$ cat src/rtl/prach_hb1_sched.sv
// Front-end scheduler for the TDM hb1 half-band stage: pairs even/odd samples
// per channel, aligns frame sync, gates disabled channels and counts drops.
module prach_hb1_sched #(
    parameter int NUM_CH = 16,
    parameter int DW     = 16,
    parameter int CW     = 8
) (
    input  logic              clk,
    input  logic              rst_n,
    input  logic [DW-1:0]     din_dq,
    input  logic              din_dv,
    input  logic [CW-1:0]     din_chn,
    input  logic              sync_in,
    input  logic [NUM_CH-1:0] ch_en,
    output logic [DW-1:0]     dout_dp1,
    output logic [DW-1:0]     dout_dp2,
    output logic              dout_dv,
    output logic [CW-1:0]     dout_chn,
    output logic              sync_out,
    output logic [15:0]       drop_cnt,
    output logic              err_chn
);

    localparam int IW = (NUM_CH > 1) ? $clog2(NUM_CH) : 1;

    logic [NUM_CH-1:0] phase_reg;
    logic [NUM_CH-1:0] phase_next;
    logic [NUM_CH-1:0] hit;
    logic [NUM_CH-1:0] phase_eff;

    logic [DW-1:0]     store_mem [NUM_CH];

    logic [IW-1:0]     chn_idx;
    logic              tag_ok;
    logic              chn_enabled;
    logic              sel_phase;
    logic              accept;
    logic              issue;
    logic              store_wr;
    logic              drop;
    logic [15:0]       drop_cnt_next;

    logic [DW-1:0]     dp1_reg;
    logic [DW-1:0]     dp2_reg;
    logic              dv_reg;
    logic [CW-1:0]     chn_reg;
    logic              sync_reg;
    logic [15:0]       drop_cnt_reg;
    logic              err_reg;

    assign chn_idx     = din_chn[IW-1:0];
    assign tag_ok      = ({1'b0, din_chn} < (CW+1)'(NUM_CH));
    assign chn_enabled = tag_ok & ch_en[chn_idx];

    // sync_in clears every phase before the same-cycle sample is looked at
    assign sel_phase   = phase_reg[chn_idx] & ~sync_in;

    assign accept      = din_dv & chn_enabled;
    assign issue       = accept & sel_phase;
    assign store_wr    = accept & ~sel_phase;
    assign drop        = din_dv & ~chn_enabled;

    assign drop_cnt_next = (drop && drop_cnt_reg != 16'hFFFF) ? drop_cnt_reg + 16'd1
                                                              : drop_cnt_reg;

    // Per-channel phase: toggles on an accepted sample, forced even on a
    // sample arriving while disabled, untouched by bad tags.
    generate
        for (genvar gi = 0; gi < NUM_CH; gi++) begin : g_phase
            assign hit[gi]        = din_dv & tag_ok & (chn_idx == IW'(gi));
            assign phase_eff[gi]  = phase_reg[gi] & ~sync_in;
            assign phase_next[gi] = hit[gi] ? (ch_en[gi] & ~phase_eff[gi])
                                            : phase_eff[gi];
        end
    endgenerate

    // Store holds the even sample; contents need no reset.
    always_ff @(posedge clk) begin
        if (store_wr) begin
            store_mem[chn_idx] <= din_dq;
        end
    end

    always_ff @(posedge clk or negedge rst_n) begin
        if (!rst_n) begin
            phase_reg    <= '0;
            dp1_reg      <= '0;
            dp2_reg      <= '0;
            dv_reg       <= 1'b0;
            chn_reg      <= '0;
            sync_reg     <= 1'b0;
            drop_cnt_reg <= '0;
            err_reg      <= 1'b0;
        end else begin
            phase_reg    <= phase_next;
            dv_reg       <= issue;
            sync_reg     <= sync_in;
            err_reg      <= din_dv & ~tag_ok;
            drop_cnt_reg <= drop_cnt_next;
            if (issue) begin
                dp1_reg <= din_dq;
                dp2_reg <= store_mem[chn_idx];
                chn_reg <= din_chn;
            end
        end
    end

    assign dout_dp1 = dp1_reg;
    assign dout_dp2 = dp2_reg;
    assign dout_dv  = dv_reg;
    assign dout_chn = chn_reg;
    assign sync_out = sync_reg;
    assign drop_cnt = drop_cnt_reg;
    assign err_chn  = err_reg;

endmodule
$ cat config.mk
export PLATFORM = asap7
export DESIGN_NAME = prach_hb1_sched
export DESIGN_NICKNAME = d
export VERILOG_FILES = /design/src/rtl/prach_hb1_sched.sv
export SDC_FILE = /design/constraint.sdc
export NUM_CORES = 1
export LEC_CHECK = 0
export BUFFER_PORTS_ARGS = -buffer_cell BUFx2_ASAP7_75t_R
export CORE_MARGIN = 1
export CORE_UTILIZATION = 48
export CORNER = WC
export DETAILED_ROUTE_END_ITERATION = 7
export GPL_TIMING_DRIVEN = 0
export PLACE_DENSITY = 0.67
export SYNTH_ARGS = -nofsm -noshare
export SYNTH_HDL_FRONTEND = slang
export SYNTH_SLANG_ARGS = --single-unit
$ cat constraint.sdc
# times in ps, capacitances in fF
create_clock -name clk -period 690 [get_ports clk]
set_input_delay 69 -clock clk [delete_from_list [all_inputs] [get_ports clk]]
set_output_delay 69 -clock clk [all_outputs]
set_load 0.5 [all_outputs]
==> results of run 1 <==
[power by group]
group	switching (µW)	leakage (µW)	total [µW]	internal (µW)
Sequential	15.7	0.888	474	457
Combinational	84.1	2.13	159	72.6
Clock	160	0.171	344	184
Total	259	3.19	977	714
[final cells by class]
type	instances	area, µm²	share of cell area, %
Clock buffer	30	7.68	2.89
Inverter	274	12.0	4.52
Sequential cell	331	103	38.7
Buffer	173	13.3	5.01
Multi-Input combinational cell	1138	112	42.2
Tie cell	75	3.28	1.23
Clock inverter	6	0.481	0.181
Tap cell	164	4.78	1.80
Timing Repair Buffer	120	9.20	3.46
[worst max path at each step]
stage                start            end  slack, ps
2_1_floorplan  drop_cnt[4]    drop_cnt[3]        120
3_3_place_gp    din_chn[1]  phase_reg[14]         62
3_5_place_dp    din_chn[1]  phase_reg[14]         60
4_1_cts        drop_cnt[4]    drop_cnt[3]         95
5_1_grt        drop_cnt[4]    drop_cnt[3]         78
6_report       drop_cnt[4]    drop_cnt[3]         93
[logic make-up (layout without fill, tap and decap cells)]
family / count (synthesis) / count (layout) / synth area share [%]
xor+xnor: 12 / 12 / 0.824
simple gates: 601 / 601 / 23.8
other cells: 1 / 75 / 0.0182
flops: 331 / 331 / 42.8
buf+inv: 447 / 603 / 10.5
compound gates: 525 / 525 / 21.9
[worst register-to-register path, stage delays in order, from the launching register on]
cell         delay [ps]
DFFASRHQNx1         111
OR4x1                77
OR4x2                84
OR4x1                75
OR3x1                65
OA211x2              58
BUFx6f               32
NAND3x1              31
XNOR2x1              37
[metrics by stage]
stage	util [%]	hold WS [ps]	cell area (µm²)	setup slack, ps	power [µW]
after global placement	51.7	78.5	256	62.3	640
after global routing	53.7	3.57	266	78.2	999
after detailed placement	51.8	78.8	257	60.5	642
final	53.7	4.69	266	93.1	977
after floorplan	-	40.8	244	120	595
after CTS	53.7	3.26	266	95.5	977
[routing by layer]
layer,GRT usage [%],part of all wire [%],vias to the layer above
M5,1.62,1.6,2
M1,-,-,6791
M3,26.5,47,1483
M7,0,0,-
M6,0,0,0
M4,3.80,14,123
M2,33.5,38,10336
[placed cells by master (no fill, tap or decap), types with 3 or more instances in the layout]
cell	count
NOR3x1	5
NAND2x1	191
AOI21x1	23
INVx3	4
DFFASRHQNx1	75
AO21x1	252
OR2x2	22
AND2x2	26
AND3x1	44
BUFx4f	3
OA21x2	92
XNOR2x2	8
OAI21x1	5
AOI211x1	3
INVx1	272
NAND3x2	9
BUFx16f	19
XNOR2x1	4
TIEHIx1	75
OR4x2	6
AND4x1	146
OR4x1	5
DFFHQNx1	256
BUFx8	3
NOR2x1	65
OA211x2	143
BUFx3	26
OR3x1	77
BUFx2	265
==> metrics.txt, run 1 <==
filler cell count=2,571; Die Width=24.4 µm; count leader, synth=INVx1; Synth Warn #=1; CTS Sinks=331; TritonCTS buffer count=20; largest stage delay on the critical path=111 ps; iteration-0 DRC count of the detailed router=494; Placer Congestion=0.641; io pins=103; setup violators final=0; top post-synthesis cells by area=DFFHQNx1 31%, DFFASRHQNx1 12%, AO21x1 9.2%; CP most frequent cell=OR4x1; post-DR wirelength/cell=2.92 µm; global-route wire length before repair=9.74 mm; Post-CTS Setup Bufs=0; R2R Setup Slk=93 ps; worst skew pair latency=133 ps; crit path buf inv count=1; CTS H-tree lvls=1; die area=595 µm²; Finished Layout Cells=2,311; Vias/cell=8.11; Async S/R FF share, synth=22.7%; Synth top cells by count=272 x INVx1, 256 x DFFHQNx1, 252 x AO21x1; DP HPWL=4.93 mm; Cell Area, Synth=241 µm²; HP Class=in -> reg; GR Overflow Total=0; Max clock buf depth=3; fraction of layout cells with a size suffix above 1=30.0%; DR pass1 iterations=4; M4 Wirelength=943 µm; Routed Antenna Nets=0; WL M3=3.14 mm; skew final=15.2 ps; fin crit period=597 ps; Port Buffer Count=101; Starting Density=48.6%; Cell variety after synth=38; static leakage=3.19 µW; root buffer cell=BUFx8; r2r endpoint=drop_cnt[3]; CP arrival=700 ps; Ant. Diodes=0; Post-Synthesis Cells=1,917; Max Slew Vio Count=0; largest net degree at the start of global routing=28; sequential share of the synthesized area=42.8%; final hold vios=0; crit path launch type=flop; hold_sp=ch_en[12]; hold depth=4; Slew @ Worst Pin=162 ps; DRC viols=0; Critical Path Stages=8; cell taking the most area after synthesis=DFFHQNx1; Synth Flop Type=DFFHQNx1; Slew HR=49.3%; flops & latches, synth=331; Clock transition at path regs=23 ps; CP cell instances=OR4x1 -> OR4x2 -> OR4x1 -> OR3x1 -> OA211x2 -> BUFx6f -> NAND3x1 -> XNOR2x1; Final Cycle Share=86.5%; PD cells=3670 mW/mm²; worst vdd ir=0.00228 V; slowest cell on the critical path=DFFASRHQNx1; CP Max Fanout=6; Die Ht=24.4 µm; outcome=finished, final reports clean; Setup CP Type=reg -> reg; top cell type's share of synthesized area=31.0%; all-layer global routing usage=13.4%; hold-critical path endpoint=phase_reg[12]; vias in the first global route=15,994; Rows=82; fmax=1680 MHz; FF-to-FF Start=drop_cnt[4]; Top Family by Delay on Critical Path=simple AND/OR/NAND/NOR gates; CP required=793 ps; Total Wirelength=6.74 mm; largest register by flop count=store_mem; number of max-cap violations=0; CTS resizes=0; RSZ-0062 raised after global routing=false; hold_buf cts=17; crit end category=flop; area grow syn2layout=10.5%; placed cells=2,258; CTS tree=built; core area=495 µm²; via count=18,735; worst reg-to-reg path cell count=8; DRT M2 WL=2.54 mm; NumNets Final=2,177; syn_area_per_cell=0.126 µm²; TNS Setup=0 ps; max reg flops=256
(Power assumes the default switching activity.)
==> inputs of run 2 (changes only) <==
--- a/config.mk
+++ b/config.mk
@@ -5,13 +5,13 @@
 export SDC_FILE = /design/constraint.sdc
 export NUM_CORES = 1
 export LEC_CHECK = 0
+export ABC_AREA = 1
 export BUFFER_PORTS_ARGS = -buffer_cell BUFx2_ASAP7_75t_R
 export CORE_MARGIN = 1
-export CORE_UTILIZATION = 48
+export CORE_UTILIZATION = 40
 export CORNER = WC
 export DETAILED_ROUTE_END_ITERATION = 7
 export GPL_TIMING_DRIVEN = 0
-export PLACE_DENSITY = 0.67
 export SYNTH_ARGS = -nofsm -noshare
 export SYNTH_HDL_FRONTEND = slang
 export SYNTH_SLANG_ARGS = --single-unit
==> run 2 against run 1 <==
Combinational power fell by 14%. Wire length grew 6.6%. Clock power grew 7.0%. Largest power group unchanged. Non-clock buffer count up 1. Critical path type unchanged.
==> metrics.txt, run 2 <==
Slew HR=48.0% (-1.2 points); Routed Antenna Nets=0 (unchanged); core area=702 µm² (+42%); Core Util, Final=44.5% (-9.2 points); CP arrival=677 ps (-22 ps); Cell variety after synth=33 (-13%); Cell Area, Synth=283 µm² (+17%); Async S/R FF share, synth=22.7% (unchanged); Port Buffer Count=99 (-2.0%); DR pass1 iterations=4 (unchanged); Synth top cells by count=385 x NAND2x1, 302 x INVx1, 256 x DFFHQNx1; area grow syn2layout=10.5% (about the same); leading cell type in the layout, fill and taps excluded=NAND2x1; post-place setup slack=91.8 ps (+31.3 ps); GR Overflow Total=0 (unchanged); Vias/cell=7.43 (-8.4%); Total Wirelength=7.18 mm (+6.6%); count leader, synth=NAND2x1; CTS resizes=0 (unchanged); R2R Setup Slk=111 ps (+18 ps); hold-critical path endpoint=store_mem[6][10]; Max clock buf depth=3 (unchanged); flops & latches, synth=331 (unchanged); worst reg-to-reg path cell count=10 (+2); CTS tree=built; worst skew pair latency=132 ps (about the same); via count=19,857 (+6.0%); final hold vios=0 (unchanged); top post-synthesis cells by area=DFFHQNx1 26%, NAND2x1 12%, NAND3x1 11%; DP HPWL=5.63 mm (+14%); busiest grt layer=M2; Multi-input gate area=152 µm² (+35%); cell taking the most area after synthesis=DFFHQNx1; worst setup margin=111 ps (+18.4 ps); Final Cycle Share=83.8% (-2.7 points); skew final=14.6 ps (-0.623 ps); sequential share of the synthesized area=36.5% (-6.4 points); crit end category=flop; all-layer global routing usage=10.3% (-3.1 points); Top Family by Delay on Critical Path=simple AND/OR/NAND/NOR gates; fmax=1730 MHz (+3.2%); Post-Synthesis Cells=2,181 (+14%); RSZ-0062 raised after global routing=false; Clock transition at path regs=31 ps (+8 ps); r2r endpoint=drop_cnt[9]; slowest cell on the critical path=DFFASRHQNx1; most frequent cells in the layout=385 x NAND2x1, 303 x INVx1, 256 x DFFHQNx1; Starting Density=40.3% (-8.3 points); CTS Sinks=331 (unchanged); Synth Warn #=1 (unchanged); TritonCTS buffer count=20 (unchanged); CP Max Fanout=10 (+4); Reg area=103 µm² (unchanged); max reg flops=256 (unchanged); root buffer cell=BUFx8; outcome=finished, final reports clean; global-route wire length before repair=10.6 mm (+8.8%); Max Slew Vio Count=0 (unchanged); largest net degree at the start of global routing=37 (+32%); CP required=789 ps (-4 ps); Setup CP Type=reg -> reg; CTS H-tree lvls=1 (unchanged); hold depth=4 (unchanged); DRC viols=0 (unchanged); hold_sp=din_dq[10]; largest register by flop count=store_mem; post-DR wirelength/cell=2.69 µm (-7.9%); Die Ht=28.6 µm (+17%); TNS Setup=0 ps (unchanged); crit path buf inv count=2 (+1); largest stage delay on the critical path=119 ps (+8 ps); crit path launch type=flop; HP Class=in -> reg; filler cell count=3,589 (+40%); FF-to-FF Start=drop_cnt[0]; fraction of layout cells with a size suffix above 1=20.6% (-9.4 points); Die Width=28.6 µm (+17%); fin crit period=579 ps (-18.4 ps); die area=817 µm² (+37%); Slew @ Worst Pin=166 ps (+3.99 ps); vias in the first global route=18,074 (+13%); NumNets Final=2,458 (+13%); M3 Track Usage GR=21.0% (-5.6 points); worst vdd ir=0.00213 V (-6.8%); PD cells=3030 mW/mm² (-17%); CP most frequent cell=NAND2x1; Placer Congestion=0.609 (-5.0%); CP cell instances=NOR2x1 -> NAND2x1 -> NOR3x1 -> NAND2x1 -> OR2x2 -> BUFx3 -> NAND3x2 -> BUFx3 -> NAND2x1 -> NAND2x1; Ant. Diodes=0 (unchanged); io pins=103 (unchanged); top cell type's share of synthesized area=26.4% (-4.6 points); M4 GRT Util=1.67% (-2.1 points); GR Util M2=26.1% (-7.4 points); iteration-0 DRC count of the detailed router=275 (-44%); setup violators final=0 (unchanged); static leakage=3.53 µW (+11%); number of max-cap violations=0 (unchanged); Synth Flop Type=DFFHQNx1; Rows=98 (+20%); syn_area_per_cell=0.130 µm² (+3.3%)
-- run 2: cell count changes in the layout (fill, tap and decap cells not counted), moves of 44 or more --
cell | previous run | this run
OAI22x1 | 2 | 53
OA21x2 | 92 | 48
NAND3x1 | 1 | 192
OA211x2 | 143 | 0
AO22x1 | 1 | 48
AND4x1 | 146 | 0
AO21x1 | 252 | 106
NAND2x1 | 191 | 385
OAI21x1 | 5 | 240
-- run 2: logic make-up after synthesis --
| kind of cell | share of synthesized area, % |
|---|---|
| buf+inv | 9.79 |
| flops | 36.5 |
| compound gates | 22.6 |
| other cells | 0.0155 |
| simple gates | 30.4 |
| xor+xnor | 0.794 |
-- run 2: cell type report --
type	count	area share (%)
inverters	315	4.49
multi-input cells	1377	48.6
clock inverters	6	0.149
clock buffers	30	2.66
tie cells	75	1.05
well taps	246	2.30
flip-flops and latches	331	33.0
repair buffers	137	3.36
plain buffers	157	4.37
-- run 2: power breakdown --
group          total, µW  internal (µW)  switching (µW)
clock network        368            202             166
registers            442            431            10.6
logic                137           52.1            82.5
total                948            685             259
-- run 2: timing repair --
| item | 4_1_cts | 5_1_grt |
|---|---|---|
| hold buffers | 36 | 0 |
| hold endpoints to repair | 76 | 0 |
| setup buffers | 0 | 0 |
-- run 2: worst max-delay path by stage --
stage                     slack (ps)        start  depth (start not counted)         endpoint
after floorplan                  177  drop_cnt[0]                         10     drop_cnt[10]
after global placement            95   din_chn[3]                         12  store_mem[7][3]
after detailed placement          92   din_chn[3]                         12  store_mem[7][0]
after CTS                        120  drop_cnt[0]                         10      drop_cnt[9]
after global routing              97  drop_cnt[0]                         10      drop_cnt[9]
final                            111  drop_cnt[0]                         10      drop_cnt[9]
-- run 2: routing by layer --
layer  share of wire [%]  up-vias  wire [µm]
M1                     -     7448          -
M2                    42    11325       3020
M3                    48      961       3460
M4                   7.7      123        550
M5                   2.2        0        155
M6                     0        0          0
M7                     0        -          0
-- run 2: stage by stage --
step	power (µW)	hold WS, ps	cells	cell area (µm²)
after floorplan	557	40.8	2255	286
after global placement	587	81.9	2600	300
after detailed placement	589	81.5	2602	301
after CTS	950	2.88	2674	312
after global routing	970	0.909	2674	312
final	948	4.54	2674	312
-- run 2: tightest hold or removal path: stages --
cell	delay, ps
BUFx2	23
BUFx2	33
NAND3x1	23
NAND2x1	13
==> inputs of run 3 (changes only) <==
==> constraint.sdc (replaced) <==
# times in ps, capacitances in fF
create_clock -name clk -period 590 [get_ports clk]
set_input_delay 59 -clock clk [delete_from_list [all_inputs] [get_ports clk]]
set_output_delay 59 -clock clk [all_outputs]
set_load 0.5 [all_outputs]
==> run 3 against run 2 <==
Count of clock-buffer cells in the layout did not move. Wire length up 0.54%. Worst setup slack worse by 90 ps. Critical path depth unchanged. Combinational power rose by 19%. Via count up 0.71%.
==> metrics.txt, run 3 (synthesis results as in run 2) <==
outcome=finished, final reports clean; max reg flops=256 (unchanged); GR Overflow Total=0 (unchanged); number of max-cap violations=0 (unchanged); CTS tree=built; DRC viols=0 (unchanged); CP Max Fanout=10 (unchanged); worst vdd ir=0.00250 V (+17%); TritonCTS buffer count=20 (unchanged); Final Cycle Share=96.4% (+13 points); leading cell type in the layout, fill and taps excluded=NAND2x1; placed cells=2,602 (unchanged); Min Hold Slack=4.40 ps (-0.134 ps); setup violators final=0 (unchanged); TNS Setup=0 ps (unchanged); root buffer cell=BUFx8; NumNets Final=2,475 (+0.69%); Slew HR=47.5% (-0.54 points); Vias/cell=7.43 (about the same); RSZ-0062 raised after global routing=false; crit end category=flop; CTS Sinks=331 (unchanged); crit path launch type=flop; iteration-0 DRC count of the detailed router=265 (-3.6%); worst skew pair latency=132 ps (about the same); fmax=1760 MHz (+1.7%); via count=19,997 (+0.71%); Total Wirelength=7.22 mm (+0.54%); Die Width=28.6 µm (unchanged); Ant. Diodes=0 (unchanged); CP required=689 ps (-100 ps); core area=702 µm² (unchanged); Finished Layout Cells=2,691 (+0.64%); area grow syn2layout=10.9%; Clock transition at path regs=25 ps (-6 ps); largest net degree at the start of global routing=37 (unchanged); Max Slew Vio Count=0 (unchanged); most frequent cells in the layout=385 x NAND2x1, 303 x INVx1, 256 x DFFHQNx1; largest register by flop count=store_mem; post-DR wirelength/cell=2.68 µm (about the same); PD cells=3540 mW/mm² (+17%); Rows=98 (unchanged); Port Buffer Count=99 (unchanged); Core Util, Final=44.7% (+0.18 points); HP Class=in -> reg; static leakage=3.55 µW (+0.45%); skew final=14.4 ps (-0.124 ps); Setup CP Type=reg -> reg; all-layer global routing usage=10.4% (+0.055 points); filler cell count=3,595 (+0.17%); Die Ht=28.6 µm (unchanged); vias in the first global route=18,140 (+0.37%); final hold vios=0 (unchanged); DP HPWL=5.63 mm (unchanged); fin crit period=569 ps (-9.70 ps); fraction of layout cells with a size suffix above 1=21.1% (+0.55 points); die area=817 µm² (unchanged); CTS resizes=0 (unchanged); CTS H-tree lvls=1 (unchanged); Placer Congestion=0.609 (unchanged); Slew @ Worst Pin=168 ps (+1.73 ps); CP arrival=668 ps (-10 ps); global-route wire length before repair=10.7 mm (+0.54%); io pins=103 (unchanged); Routed Antenna Nets=0 (unchanged); DR pass1 iterations=4 (unchanged); Starting Density=40.3% (unchanged); Max clock buf depth=3 (unchanged)
## run 3: metal layers
layer	GRT usage [%]	wire length [µm]	vias up
M1	-	-	7482
M2	26.3	3020	11409
M3	21.0	3490	979
M4	1.68	551	125
M5	1.54	154	2
M6	0	3	0
M7	0	0	-
## run 3: worst paths after layout
| kind | from | endpoint | slack, ps | cells after the start |
|---|---|---|---|---|
| worst max register to register | drop_cnt[1] | drop_cnt[9] | 21 | 10 |
| min in group asynchronous | rst_n | dout_chn[6] | 22 | 5 |
| max in group asynchronous | rst_n | dout_dp1[5] | 460 | 6 |
| worst min register to register | dout_chn[2] | dout_chn[2] | 84 | 1 |
| worst min-delay path | din_dq[11] | store_mem[6][11] | 4 | 4 |
| worst max-delay path | drop_cnt[1] | drop_cnt[9] | 21 | 10 |
## run 3: where the power goes
part / total, µW / internal, µW / switching (µW) / leakage [µW]
Sequential: 516 / 504 / 11.7 / 0.858
Combinational: 163 / 62.6 / 98.1 / 2.50
Clock: 431 / 237 / 194 / 0.186
## run 3: through the flow
step | setup WS [ps] | power [µW] | area [µm²]
after floorplan | 77.5 | 651 | 286
after global placement | 4.85 | 686 | 300
after detailed placement | 1.76 | 689 | 301
after CTS | 19.5 | 1110 | 314
after global routing | 7.83 | 1140 | 314
final | 21.2 | 1110 | 314
## run 3: what timing repair did
item,in CTS,in global routing
setup buffers,0,1
endpoints found under the hold margin,81,0
setup endpoints to repair,0,7
hold buffers,52,0
## run 3: critical path, cell delays in order, from the launching register on
cell and delay (ps):
DFFASRHQNx1 114, NOR2x1 35, NAND2x1 41, NOR3x1 62, NAND2x1 33, OR2x2 42, BUFx3 39, NAND3x2 52
BUFx3 64, NAND2x1 23, NAND2x1 22
## run 3: cell type report
cell class	instances	area, µm²	share of cell area (%)
sequential	331	103	32.9
clock inverter	6	0.467	0.149
buffer	157	13.6	4.35
tap	246	7.17	2.29
inverter	315	14.0	4.47
clock buffer	30	8.33	2.65
timing repair buffer	154	11.8	3.75
multi-input combinational	1377	152	48.4
tie	75	3.28	1.05
